[config.mk]
export PLATFORM = asap7
export DESIGN_NAME = dmem_initiator
export DESIGN_NICKNAME = d
export VERILOG_FILES = /design/src/rtl/dmem_initiator.sv
export SDC_FILE = /design/constraint.sdc
export NUM_CORES = 1
export LEC_CHECK = 0
export ABC_AREA = 1
export BUFFER_PORTS_ARGS = -buffer_cell BUFx2_ASAP7_75t_R
export CAP_MARGIN = 15
export CORE_MARGIN = 3
export CORE_UTILIZATION = 45
export CORNER = BC
export DETAILED_ROUTE_END_ITERATION = 10
export PLACE_DENSITY_LB_ADDON = 0.2
export SETUP_SLACK_MARGIN = 2.0
export SKIP_LAST_GASP = 1
export SLEW_MARGIN = 20
export SYNTH_ARGS = -nofsm -noshare
export SYNTH_HDL_FRONTEND = slang
export SYNTH_SLANG_ARGS = --single-unit
[constraint.sdc]
# times in ps, capacitances in fF
create_clock -name clk -period 290 [get_ports clk]
set_input_delay 29 -clock clk [delete_from_list [all_inputs] [get_ports clk]]
set_output_delay 29 -clock clk [all_outputs]
set_load 2 [all_outputs]
[src/rtl/dmem_initiator.sv]
// dmem_initiator: one-outstanding load/store initiator for the data
// memory stall-handshake port. Option macro: DMEM_INIT_ALIGN_CHECK_EN.
module dmem_initiator #(
  parameter int TIMEOUT = 16
) (
  input  logic        clk,
  input  logic        rst_n,
  input  logic        req_valid,
  output logic        req_ready,
  input  logic        req_we,
  input  logic [31:0] req_addr,
  input  logic [31:0] req_wdata,
  input  logic [1:0]  req_size,
  input  logic        req_signed,
  output logic        resp_valid,
  output logic [31:0] resp_rdata,
  output logic        resp_fault,
  output logic [31:0] mem_addr,
  output logic [31:0] mem_write_data,
  output logic        mem_memwrite,
  output logic        mem_memread,
  output logic [3:0]  mem_sign_mask,
  input  logic [31:0] mem_read_data,
  input  logic        mem_clk_stall
);

  localparam logic [1:0] S_IDLE  = 2'd0;
  localparam logic [1:0] S_ISSUE = 2'd1;
  localparam logic [1:0] S_WAIT  = 2'd2;
  localparam logic [1:0] S_RESP  = 2'd3;

  localparam logic [7:0] TO_LIM = 8'(TIMEOUT);

  logic [1:0]  state;
  logic [1:0]  state_nxt;
  logic [31:0] addr_q;
  logic [31:0] wdata_q;
  logic [31:0] rdata_q;
  logic [3:0]  mask_q;
  logic [3:0]  mask_d;
  logic [2:0]  lanes;
  logic        we_q;
  logic        fault_q;
  logic        seen_stall;
  logic [7:0]  cnt;
  logic [7:0]  cnt_inc;
  logic        misalign;
  logic        accept;
  logic        done;
  logic        expired;

  // size to lane-mask decode; size 11 behaves as a word
  always_comb begin
    lanes = 3'b111;
    unique case (1'b1)
      (req_size == 2'b00): lanes = 3'b001;
      (req_size == 2'b01): lanes = 3'b011;
      default:             lanes = 3'b111;
    endcase
  end

  // stores never sign-extend
  assign mask_d = {req_signed & ~req_we, lanes};

`ifdef DMEM_INIT_ALIGN_CHECK_EN
  assign misalign =
    ((req_size == 2'b01) && req_addr[0]) ||
    (req_size[1] && (req_addr[1:0] != 2'b00));
`else
  assign misalign = 1'b0;
`endif

  assign accept  = (state == S_IDLE) && req_valid;
  assign cnt_inc = (cnt == 8'hFF) ? cnt : cnt + 8'd1;
  assign done    = seen_stall && !mem_clk_stall;
  assign expired = !done && (cnt_inc == TO_LIM);

  // next-state selection
  always_comb begin
    state_nxt = state;
    case (state)
      S_IDLE: begin
        if (req_valid)
          state_nxt = misalign ? S_RESP : S_ISSUE;
      end
      S_ISSUE: state_nxt = S_WAIT;
      S_WAIT: begin
        if (done || expired)
          state_nxt = S_RESP;
      end
      S_RESP:  state_nxt = S_IDLE;
      default: state_nxt = S_IDLE;
    endcase
  end

  // state register
  always_ff @(posedge clk) begin
    if (!rst_n)
      state <= S_IDLE;
    else
      state <= state_nxt;
  end

  // request latch; bus fields hold from accept through RESP
  always_ff @(posedge clk) begin
    if (!rst_n) begin
      addr_q  <= '0;
      wdata_q <= '0;
      mask_q  <= '0;
      we_q    <= 1'b0;
    end else if (accept) begin
      addr_q  <= req_addr;
      wdata_q <= req_wdata;
      mask_q  <= mask_d;
      we_q    <= req_we;
    end
  end

  // handshake tracking and saturating watchdog count
  always_ff @(posedge clk) begin
    if (!rst_n) begin
      seen_stall <= 1'b0;
      cnt        <= '0;
    end else if (state == S_ISSUE) begin
      seen_stall <= 1'b0;
      cnt        <= '0;
    end else if (state == S_WAIT) begin
      if (mem_clk_stall)
        seen_stall <= 1'b1;
      cnt <= cnt_inc;
    end
  end

  // response payload, loaded only on the edge that enters RESP
  always_ff @(posedge clk) begin
    if (!rst_n) begin
      rdata_q <= '0;
      fault_q <= 1'b0;
    end else begin
      rdata_q <= '0;
      fault_q <= 1'b0;
      if (accept && misalign) begin
        fault_q <= 1'b1;
      end else if (state == S_WAIT) begin
        if (done)
          rdata_q <= we_q ? 32'h0 : mem_read_data;
        else if (expired)
          fault_q <= 1'b1;
      end
    end
  end

  assign req_ready      = (state == S_IDLE);
  assign resp_valid     = (state == S_RESP);
  assign resp_rdata     = rdata_q;
  assign resp_fault     = fault_q;
  assign mem_addr       = addr_q;
  assign mem_write_data = wdata_q;
  assign mem_sign_mask  = mask_q;
  assign mem_memread    = (state == S_ISSUE) && !we_q;
  assign mem_memwrite   = (state == S_ISSUE) && we_q;

endmodule

==> Word-level counts from Yosys, hierarchy flattened <==
Cells that the tools add are included.
{ "totals": {"regBits": 113, "input_bits": 104, "out_inout_bits": 105, "wordCells": 45} }
{ "classes": {"n_addsub": 1, "n_eq_ne": 8, "muxes": 6, "n_bitwise": 5, "n_reduce_logical": 16} }
{ "op_table": {"columns": ["op", "count"], "rows": [
  ["$add A8 B1 Y8 const B", 1],
  ["$eq A8 B5 Y1 const B", 1],
  ["$eq A8 B8 Y1 const B", 1],
  ["$mux W8", 1],
  ["$pmux W2 S4", 1],
  ["$pmux W3 S2", 1],
  ["$logic_and A1 B1 Y1", 5],
  ["$eq A2 B1 Y1 const B", 2],
  ["$eq A2 B2 Y1 const B", 2],
  ["$logic_not A2 Y1", 2],
  ["$mux W2", 2],
  ["$ne A2 B2 Y1 const B", 2],
  ["$not A1 Y1", 4],
  ["$reduce_and A2 Y1", 2],
  ["$reduce_or A4 Y1", 1],
  ["$logic_not A1 Y1", 3],
  ["$reduce_or A3 Y1", 1],
  ["$reduce_or A2 Y1", 1],
  ["$and A1 B1 Y1", 1],
  ["$logic_or A1 B1 Y1", 1],
  ["$mux W1", 1]
]} }

==> Logic depth before layout (Yosys ltp) <==
Gate-level depths: netlist of run 1.
{ "logic_depth": {"depth_word": 7, "depth_mapped": 7} }

==> Worst setup path before layout of run 1 <==
Ideal clock, no wire load.
{ "synth_timing": {"path_kind": "register to register", "from": "register cnt[2]", "to": "register state[0]", "setup_time_ps": 15.3, "arrival_ps": 142.2, "setup_slack_ps": 132.6, "stages_incl_launch_ff": 7, "synth_period_minus_slack_ps": 157.4, "cell_sequence": "DFFHQNx1 -> NOR2x1 -> NAND2x2 -> NOR3x1 -> NOR2x1 -> NAND2x1 -> AOI21x1"} }
{ "synth_via": {"elab_chain_cells": 7} }
{ "synth_lines": {"columns": ["element", "line_no", "rtl"], "rows": [
  ["start: declaration", "45", "logic [7:0] cnt;"],
  ["start signal: assignment", "130", "cnt <= cnt_inc;"],
  ["$add A8 B1 Y8 or $eq A8 B8 Y1 (tied branches)", "74", "assign cnt_inc = (cnt == 8'hFF) ? cnt : cnt + 8'd1;"],
  ["$mux W8 (*)", "74", null],
  ["$eq A8 B5 Y1 (*)", "76", "assign expired = !done && (cnt_inc == TO_LIM);"],
  ["$logic_and A1 B1 Y1 (*)", "76", null],
  ["$logic_or A1 B1 Y1 (*)", "88", "if (done || expired)"],
  ["$ne A2 B2 Y1 (no line) (*)", null, null],
  ["$reduce_and A2 Y1 (no line) (*)", null, null],
  ["end signal: assignment", "101", "state <= state_nxt;"],
  ["end: declaration", "34", "logic [1:0] state;"]
]} }
Mark *: on every way between the ends. The rest lies on a longest branch, timed or not.
A chain may end at the register's enable or synchronous reset.

==> Worst setup path after layout of run 1 <==
{ "layout_timing": {"from": "register state[1]", "to": "register wdata_q[14], in the netlist mem_write_data[14]"} }
{ "layout_via": {"elab_chain_cells": 2} }
{ "layout_lines": {"columns": ["element", "line_no", "rtl"], "rows": [
  ["$logic_not A2 Y1", "73", "assign accept = (state == S_IDLE) && req_valid;"],
  ["$logic_and A1 B1 Y1", "73", null],
  ["end signal: assignment", "113", "wdata_q <= req_wdata;"],
  ["end: declaration", "37", "logic [31:0] wdata_q;"]
]} }
No other way between the ends.

==> results.md, run 1 <==
* Total chip power at 1.78 mW
* Worst-Margin Slew at roughly 160 ps
* Max incr delay on CP at between 50 and 60 ps
* Die Ht at 17.9 um
* Drt drc at 0
* DIE WIDTH at 17.9 um
* Sw power at 409 uW
* Site Rows at between 40 and 50
* Routed wire per std cell at 2.07 um
* Period utilization at 0.781
* H-tree depth at 4
* Fill cells at approximately 670
* Port bufs at about 210
* Worst-skew pair later-pin latency at 60 ps
* Vias/cell at 5.70
* Post-synthesis simple-gate area fraction at 0.111
* Core ar. at 138 um^2
* Worst Path Arrival at 277 ps
* Max rail drop VDD at about 7.3 mV
* First-pass DRT Iterations at 4
* Nets at ~1000
* Placed Area at 79.7 um^2
* Status: finished, final reports clean
* CTS Root Buffer Type: BUFx4
* Synthesized instance count at 490
* Vias in the first global route at 5517
* Sequential share of power at 0.378
* Post-route clock skew at 2.74 ps
* Num CTS Buffers at 17
* Drt total wl at 2060 um
* Reg-to-Reg Start: state[1]
* Int Power at 1.37 mW
* Final Max Slew Viols at 0
* Pin count of the biggest net entering global routing at 68
* Global-route wire length before repair at about 2900 um
* Via Count at between 5000 and 6000
* Synthesized area per cell at about 0.13 um^2
* Bufs on Longest Clock Path at 2
* Sw Ratio at 0.230
* Final hold violations at 0
* Most common cell on crit path: OA21x2
* Fin area at 100 um^2
* Max-cap violation count at 0
* Worst Path Required at 340 ps
* RSZ-0062 raised after global routing: no
* Compound-Gate Fraction of Synth Area at 0.252
* Syn-to-layout area delta at 56.1%
* Worst setup EP type: register
* Leakage at 61.9 nW
* GR Util M4 at 0.0731
* Share of cells above drive strength 1 at 0.682
* M3 GRT Util at 0.128
* Synth unique cells at 25
* Ports at 209
* Adder-cell share of the synthesized area at 0
* #FFs+latches synth at 113
* Comb pwr share at 0.198
* CTS tree: done
* Max_slew headroom at 0.505
* Setup crit start kind: register
* Setup TNS at 0 ps
* DIE AREA at approximately 320 um^2
* Clk pwr share at 0.424
* Commonest cells in the synthesized netlist: OA21x2 (131), INVx1 (118), DFFHQNx1 (113)
* Most used routing layer: M3
* Hold crit path type: in2reg
* Yosys top cell area share at 0.514
* Synth warnings at 1
* Top fanout value on the critical path at 67
* Diodes inserted at 0
* Reg clk slew, reported paths at around 9.8 ps
* Cell Pwr Density at 17800 mW/mm^2
* Final setup vio count at 0
* TritonCTS Sinks at 113
* Initial Util at 0.464
* Setup crit start: state[1]
* GRT Total Usage at 0.0741
* Seq/Total Area, Yosys at 0.514
* Dpl hpwl at 1450 um
* DR iter-0 viols at 96
* Prevailing post-synth register cell: DFFHQNx1
* Area contributors post-synth: DFFHQNx1 (51%), OA21x2 (21%), INVx1 (8.1%), AND2x2 (4.8%), NOR2x1 (2.2%)
* WS Path Type: reg2reg
* CTS resizes at 0
* Syn_nets at 594
* Setup bufs post-CTS at 0
* Min cycle time layout at between 200 and 250 ps
* Synth area leader: DFFHQNx1
* Antenna Violating Nets Remaining at 0
* Routability Congestion at approximately 0.54
* M2 usage at 0.127
* Xor/xnor share of the synthesized area at 0
* Largest family of logic cells by synthesized area: compound AO/OA/AOI/OAI gates
* Async SR Flop Fraction at 0
* CP Cell Sequence: AND3x4 -> BUFx3 -> OA21x2 -> OA21x2
* Slowest stage cell, crit path: DFFHQNx1
* Most common cell in the netlist: OA21x2
* Grt ovf at 0
* Fmax at 4410 MHz
* Mapped cell area at 64.1 um^2
* Hold Startpoint: req_size[1]
[per-stage QoR]
step,worst slack [ps],utilization,std cells,hold WS [ps]
global placement,81.3,0.578,762,37.5
floorplan,133,-,490,31.2
finish,63.5,0.725,995,0.989
global route,64.0,0.725,995,0.207
CTS,81.4,0.703,953,-17.6
detailed placement,79.5,0.578,762,38.3
[cells in the final DEF (no fill, tap or decap)]
cell type  synthesis  final
AO21x1             9      9
AND3x1             3      3
OAI21x1            2      2
BUFx3              5      3
DFFHQNx1         113    113
INVx1            118    118
OR2x2              1      1
AND2x2            35     35
BUFx6f             7      2
BUFx12             0      6
OA211x2            2      2
NOR2x2             1      1
AND4x1             2      2
NAND3x1            2      2
BUFx10             0     16
AOI211x1           2      2
INVx2              2      2
AOI221x1           1      1
BUFx4              0      1
NOR3x1             2      2
AOI21x1            8      8
AND3x4             1      1
NAND2x2            1      1
BUFx4f             1      5
NAND2x1           11     11
NOR2x1            16     16
OA21x2           131    131
BUFx2             14    413
[metal layers]
layer  routed length (um)  share of wire  vias to the layer above
M1                      -              -                     2320
M2                    617           0.30                     2822
M3                    851           0.41                      399
M4                    411           0.20                      122
M5                    174          0.085                        4
M6                      0              0                        0
M7                      0              0                        -
[sequential cells by signal, indices dropped and copies added, names as in the netlist]
signal          flops
cnt                 8
resp_fault          1
mem_addr           32
state               2
resp_rdata         32
we_q                1
seen_stall          1
mem_write_data     32
mem_sign_mask       4
[cells by family (layout without fill, tap and decap cells)]
group,Yosys count,in the layout
flip-flops,113,113
buffers and inverters,147,566
AO/OA/AOI/OAI,155,155
AND/OR/NAND/NOR,75,75
[worst paths after layout]
path              slack (ps)  depth (start not counted)                 end
setup / recovery          63                          4  mem_write_data[14]
hold / removal             1                          4    mem_sign_mask[2]
setup reg to reg          63                          4  mem_write_data[14]
hold reg to reg           39                          1          seen_stall
[power by group through the flow]
stage / combinational [mW] / clock (mW) / sequential, mW
floorplan: 0.205 / 0 / 0.683
global placement: 0.287 / 0 / 0.686
detailed placement: 0.290 / 0 / 0.686
CTS: 0.338 / 0.760 / 0.671
global route: 0.368 / 0.780 / 0.672
finish: 0.352 / 0.754 / 0.671
[worst max-delay path, delay by kind of cell, from the launching register on]
| kind | cells | cell delay, ps |
|---|---|---|
| and+or+nand+nor | 1 | 29 |
| AOI/OAI and AO/OA | 2 | 51 |
| buffers and inverters | 1 | 41 |
| DFF | 1 | 59 |
[cell type report]
type,instances,area (um^2),area share
repair buffers,415,30.4,0.305
inverters,120,5.28,0.0528
multi-input cells,230,23.2,0.232
flip-flops and latches,113,33.0,0.330
clock buffers,31,5.57,0.0557
well taps,86,2.51,0.0251
[timing repair]
item | 4_1_cts | 5_1_grt
endpoints found under the setup margin | 0 | 0
endpoints found under the hold margin | 101 | 21
hold buffers | 160 | 42
Note: power is estimated with default switching activity, not from simulation.
==> run 2, diff against run 1 <==
clock period = 185 ps   (was 290 ps; I/O delays follow)
==> results.md, run 2 (synthesized netlist as in run 1, its figures left out) <==
* Status: finished, final reports clean
* Top fanout value on the critical path at 23 (-66%)
* Dpl hpwl at 1470 um (+1.4%)
* Fin cells at 1111 (+12%)
* H-tree depth at 4 (unchanged)
* Cells after DPL at 768 (+0.79%)
* Slowest stage cell, crit path: DFFHQNx1
* Site Rows at 43 (unchanged)
* Total chip power at 2.95 mW (+66%)
* WS Path Type: reg2reg
* Antenna Violating Nets Remaining at 0 (unchanged)
* GRT Total Usage at 0.0759 (+0.00175)
* Reg clk slew, reported paths at 10 ps (about the same)
* Fmax at 5580 MHz (+26%)
* Max_slew headroom at 0.641 (+0.136)
* Final setup vio count at 0 (unchanged)
* Via Count at 6229 (+9.9%)
* Hold crit path type: in2reg
* Routed wire per std cell at 2.01 um (-2.8%)
* Nets at 1116 (+11%)
* Worst-Margin Slew at 115 ps (-43.7 ps)
* Global-route wire length before repair at 3010 um (+2.6%)
* CP Cell Sequence: BUFx3 -> AND3x4 -> INVx2 -> BUFx3 -> OA21x2 -> BUFx2
* Hold slack at 6.07 ps (+5.08 ps)
* Fill cells at 535 (-20%)
* Die Ht at 17.9 um (unchanged)
* Pin count of the biggest net entering global routing at 49 (-28%)
* Worst-skew pair later-pin latency at 60 ps (about the same)
* Diodes inserted at 0 (unchanged)
* Setup crit start kind: register
* Final hold violations at 0 (unchanged)
* Core ar. at 138 um^2 (unchanged)
* Final Max Slew Viols at 0 (unchanged)
* Initial Util at 0.464 (unchanged)
* Worst setup EP type: register
* Num CTS Buffers at 17 (unchanged)
* Drt drc at 0 (unchanged)
* Worst Path Required at 239 ps (-101 ps)
* Syn-to-layout area delta at 70.6%
* Vias/cell at 5.61 (-1.6%)
* Port bufs at 208 (unchanged)
* Leakage at 69.5 nW (+12%)
* Ports at 209 (unchanged)
* First-pass DRT Iterations at 4 (unchanged)
* Max-cap violation count at 0 (unchanged)
* Max incr delay on CP at 39 ps (-20 ps)
* Drt total wl at 2230 um (+8.5%)
* TritonCTS Sinks at 113 (unchanged)
* Final WS setup at 5.86 ps (-57.6 ps)
* DIE WIDTH at 17.9 um (unchanged)
* Vias in the first global route at 5641 (+2.2%)
* Most common cell on crit path: BUFx3
* Min cycle time layout at 179 ps (-47.4 ps)
* Cell Pwr Density at 27000 mW/mm^2 (+52%)
* Worst Path Arrival at 233 ps (-44 ps)
* Post-route clock skew at 3.36 ps (+0.619 ps)
* Setup TNS at 0 ps (unchanged)
* Most frequent cells in the layout: BUFx2 (512), OA21x2 (131), INVx1 (117)
* Grt ovf at 0 (unchanged)
* Place WS at 24.2 ps (-55.3 ps)
* Commonest non-fill, non-tap cell in the layout: BUFx2
* CTS tree: done
* Share of cells above drive strength 1 at 0.720 (+0.0379)
* RSZ-0062 raised after global routing: no
* DIE AREA at 321 um^2 (unchanged)
* CTS Root Buffer Type: BUFx4
* DR iter-0 viols at 84 (-13%)
* Period utilization at 0.968 (+0.187)
* Max rail drop VDD at 12.5 mV (+71%)
* Routability Congestion at 0.548 (+0.75%)
* Bufs on Longest Clock Path at 2 (unchanged)
==> run 2: critical path, delay by kind of cell, from the launching register on <==
kind	cells	cell delay, ps
and+or+nand+nor	1	33
buffers and inverters	4	67
DFF	1	39
AOI/OAI and AO/OA	1	25
==> run 2: what timing repair did <==
action	CTS	global route
setup buffers	2	2
endpoints found under the hold margin	103	49
resized for setup	2	5
hold buffers	162	145
pin swaps	0	0
endpoints found under the setup margin	2	4
==> run 2: layer usage <==
layer | vias to the layer above | track usage | wire length [um]
M3 | 407 | 0.134 | 1000
M4 | 138 | 0.0787 | 422
M2 | 3131 | 0.119 | 622
M6 | 0 | 0 | 0
M1 | 2551 | - | -
M5 | 2 | 0.0492 | 183
M7 | - | 0 | 0
==> run 2: where the power goes <==
| group | internal [mW] | leakage [nW] | switching (mW) |
|---|---|---|---|
| sequential | 1.02 | 18.4 | 0.0246 |
| clock | 0.871 | 5.65 | 0.401 |
| combinational | 0.362 | 45.5 | 0.270 |
==> run 2: layout make-up <==
cell class,instances,area (um^2),area share
Clock inverter,3,0.248,0.00227
Clock buffer,29,5.79,0.0530
Timing Repair Buffer,530,39.2,0.359
Tap cell,86,2.51,0.0229
Inverter,120,5.31,0.0486
Multi-Input combinational cell,230,23.3,0.213
Sequential cell,113,33.0,0.302
==> run 2: through the flow <==
| step | cell area, um^2 | utilization |
|---|---|---|
| finish | 109 | 0.792 |
| global placement | 80.3 | 0.582 |
| floorplan | 64.0 | - |
| CTS | 98.4 | 0.713 |
| detailed placement | 80.3 | 0.582 |
| global route | 109 | 0.792 |
==> run 2: final timing paths <==
| check | from | end | slack (ps) | depth (start not counted) |
|---|---|---|---|---|
| setup reg to reg | state[0] | mem_write_data[5] | 6 | 6 |
| setup / recovery | state[0] | mem_write_data[5] | 6 | 6 |
| hold / removal | mem_read_data[12] | resp_rdata[12] | 6 | 5 |
| hold reg to reg | seen_stall | seen_stall | 38 | 1 |
==> run 3, diff against run 2 <==
clock period = 150 ps   (was 185 ps; I/O delays follow)
==> results.md, run 3 (synthesized netlist as in run 1, its figures left out) <==
* Register area at 33.0 um^2 (about the same)
* Hold crit path type: in2reg
* Setup crit start: state[1]
* FF-to-FF path depth at 7 (+1)
* Routed wire per std cell at 2.19 um (+9.1%)
* Leakage at 75.7 nW (+9.0%)
* Max rail drop VDD at 15.5 mV (+24%)
* Port bufs at 208 (unchanged)
* Cells after DPL at 787 (+2.5%)
* Dpl hpwl at 1480 um (+0.35%)
* Failing checks: negative setup slack
* WS Path Type: reg2reg
* M4 wire len at 434 um (+2.8%)
* Routed M3 length at 1170 um (+17%)
* Period utilization at 1.15 (+0.186)
* Worst Path Required at 201 ps (-38 ps)
* Nets at 1164 (+4.3%)
* Fin cells at 1159 (+4.3%)
* Status: finished, violations left
* Syn-to-layout area delta at 81.3%
* DIE AREA at 321 um^2 (unchanged)
* Hold depth at 5 (unchanged)
* Final core utilization at 0.842 (+0.0495)
* Site Rows at 43 (unchanged)
* Vias in the first global route at 5724 (+1.5%)
* Worst Path Arrival at 224 ps (-9 ps)
* Fill cells at 496 (-7.3%)
* Drt drc at 0 (unchanged)
* Grt ovf at 0 (unchanged)
* Die Ht at 17.9 um (unchanged)
* GRT Total Usage at 0.0779 (+0.00205)
* Placed Area at 82.4 um^2 (+2.5%)
* Global-route wire length before repair at 3090 um (+2.6%)
* Share of cells above drive strength 1 at 0.737 (+0.0172)
* Critical Path Sink: mem_addr[0]
* Setup TNS at -1428 ps (-1428 ps)
* R2R setup slack at -23 ps (-29 ps)
* Reg clk slew, reported paths at 10 ps (about the same)
* Antenna Violating Nets Remaining at 0 (unchanged)
* Worst-skew pair later-pin latency at 60 ps (about the same)
* Fin area at 116 um^2 (+6.2%)
* Top fanout value on the critical path at 6 (-74%)
* Max-cap violation count at 0 (unchanged)
* Min cycle time layout at 173 ps (-6.04 ps)
* Most frequent cells in the layout: BUFx2 (518), OA21x2 (131), INVx1 (117)
* RSZ-0062 raised after global routing: yes
* Diodes inserted at 0 (unchanged)
* Fmax at 5780 MHz (+3.5%)
* Setup crit start kind: register
* DIE WIDTH at 17.9 um (unchanged)
* Post-route clock skew at 3.29 ps (-0.0648 ps)
* WL M2 at 736 um (+18%)
* Ports at 209 (unchanged)
* Final Max Slew Viols at 0 (unchanged)
* Commonest non-fill, non-tap cell in the layout: BUFx2
* Final WS setup at -23.1 ps (-29.0 ps)
* Drt total wl at 2540 um (+14%)
* Worst setup EP type: register
* Place WS at -2.69 ps (-26.9 ps)
* CTS tree: done
* Pin count of the biggest net entering global routing at 53 (+8.2%)
* H-tree depth at 4 (unchanged)
* Final setup vio count at 104 (+104)
* Via Count at 6716 (+7.8%)
* First-pass DRT Iterations at 4 (unchanged)
* Bufs on Longest Clock Path at 2 (unchanged)
* Initial Util at 0.464 (unchanged)
* Max_slew headroom at 0.769 (+0.128)
* Area of the multi-input gates at 23.8 um^2 (+2.1%)
* TritonCTS Sinks at 113 (unchanged)
* CTS Root Buffer Type: BUFx4
* Cell Pwr Density at 31300 mW/mm^2 (+16%)
* Reg2reg end: mem_addr[0]
* Reg-to-Reg Start: state[1]
* Routability Congestion at 0.542 (-1.0%)
* Worst-Margin Slew at 73.8 ps (-41.0 ps)
* Core ar. at 138 um^2 (unchanged)
* Num CTS Buffers at 17 (unchanged)
* Vias/cell at 5.79 (+3.4%)
* DR iter-0 viols at 89 (+6.0%)
* Final hold violations at 0 (unchanged)
[run 3: where the power goes]
group	switching, mW	total, mW	leakage [nW]	internal [mW]
Combinational	0.375	0.925	52.4	0.550
Clock	0.466	1.42	4.92	0.952
Sequential	0.0322	1.30	18.4	1.26
Total	0.874	3.64	75.7	2.76
[run 3: final cells by class]
class / count / area share
Sequential cell: 113 / 0.284
Inverter: 120 / 0.0462
Multi-Input combinational cell: 231 / 0.205
Clock inverter: 1 / 0.000628
Timing Repair inverter: 1 / 0.00100
Timing Repair Buffer: 576 / 0.396
Clock buffer: 31 / 0.0458
Tap cell: 86 / 0.0216
[run 3: per-stage QoR]
step / hold WS, ps / power (mW)
6_report: 2.60 / 3.64
5_1_grt: -0.149 / 3.72
4_1_cts: -31.4 / 3.46
3_5_place_dp: 29.0 / 1.92
3_3_place_gp: 28.9 / 1.91
2_1_floorplan: 17.2 / 1.72
[run 3: worst min-delay path by stage]
stage | slack, ps | to | start
5_1_grt | -0.1 | resp_rdata[19] | mem_read_data[19]
2_1_floorplan | 17 | resp_rdata[0] | mem_read_data[0]
3_3_place_gp | 29 | resp_rdata[11] | mem_read_data[11]
3_5_place_dp | 29 | resp_rdata[21] | mem_read_data[21]
6_report | 3 | resp_rdata[19] | mem_read_data[19]
4_1_cts | -31 | mem_addr[5] | req_addr[5]
[run 3: worst max-delay path: stages, from the launching register on]
cell,delay [ps]
DFFHQNx1,42
BUFx3,18
BUFx6f,13
AND3x4,27
BUFx3,18
BUFx12f,13
OA21x2,15
OA21x2,16
[run 3: repair_timing]
item                       4_1_cts  5_1_grt
pin swaps                        3       33
setup endpoints to repair       28      115
gates cloned                     4       14
setup buffers                    7        9
hold endpoints to repair       104      105
resized for setup               25       52
hold buffers                   168      140
[run 3: per-layer routing]
metal  GRT usage  share of wire  vias up
M2         0.132           0.29     3431
M3         0.144           0.46      501
M7             0              0        -
M5        0.0405          0.078        2
M1             -              -     2648
M4        0.0701           0.17      134
M6             0              0        0
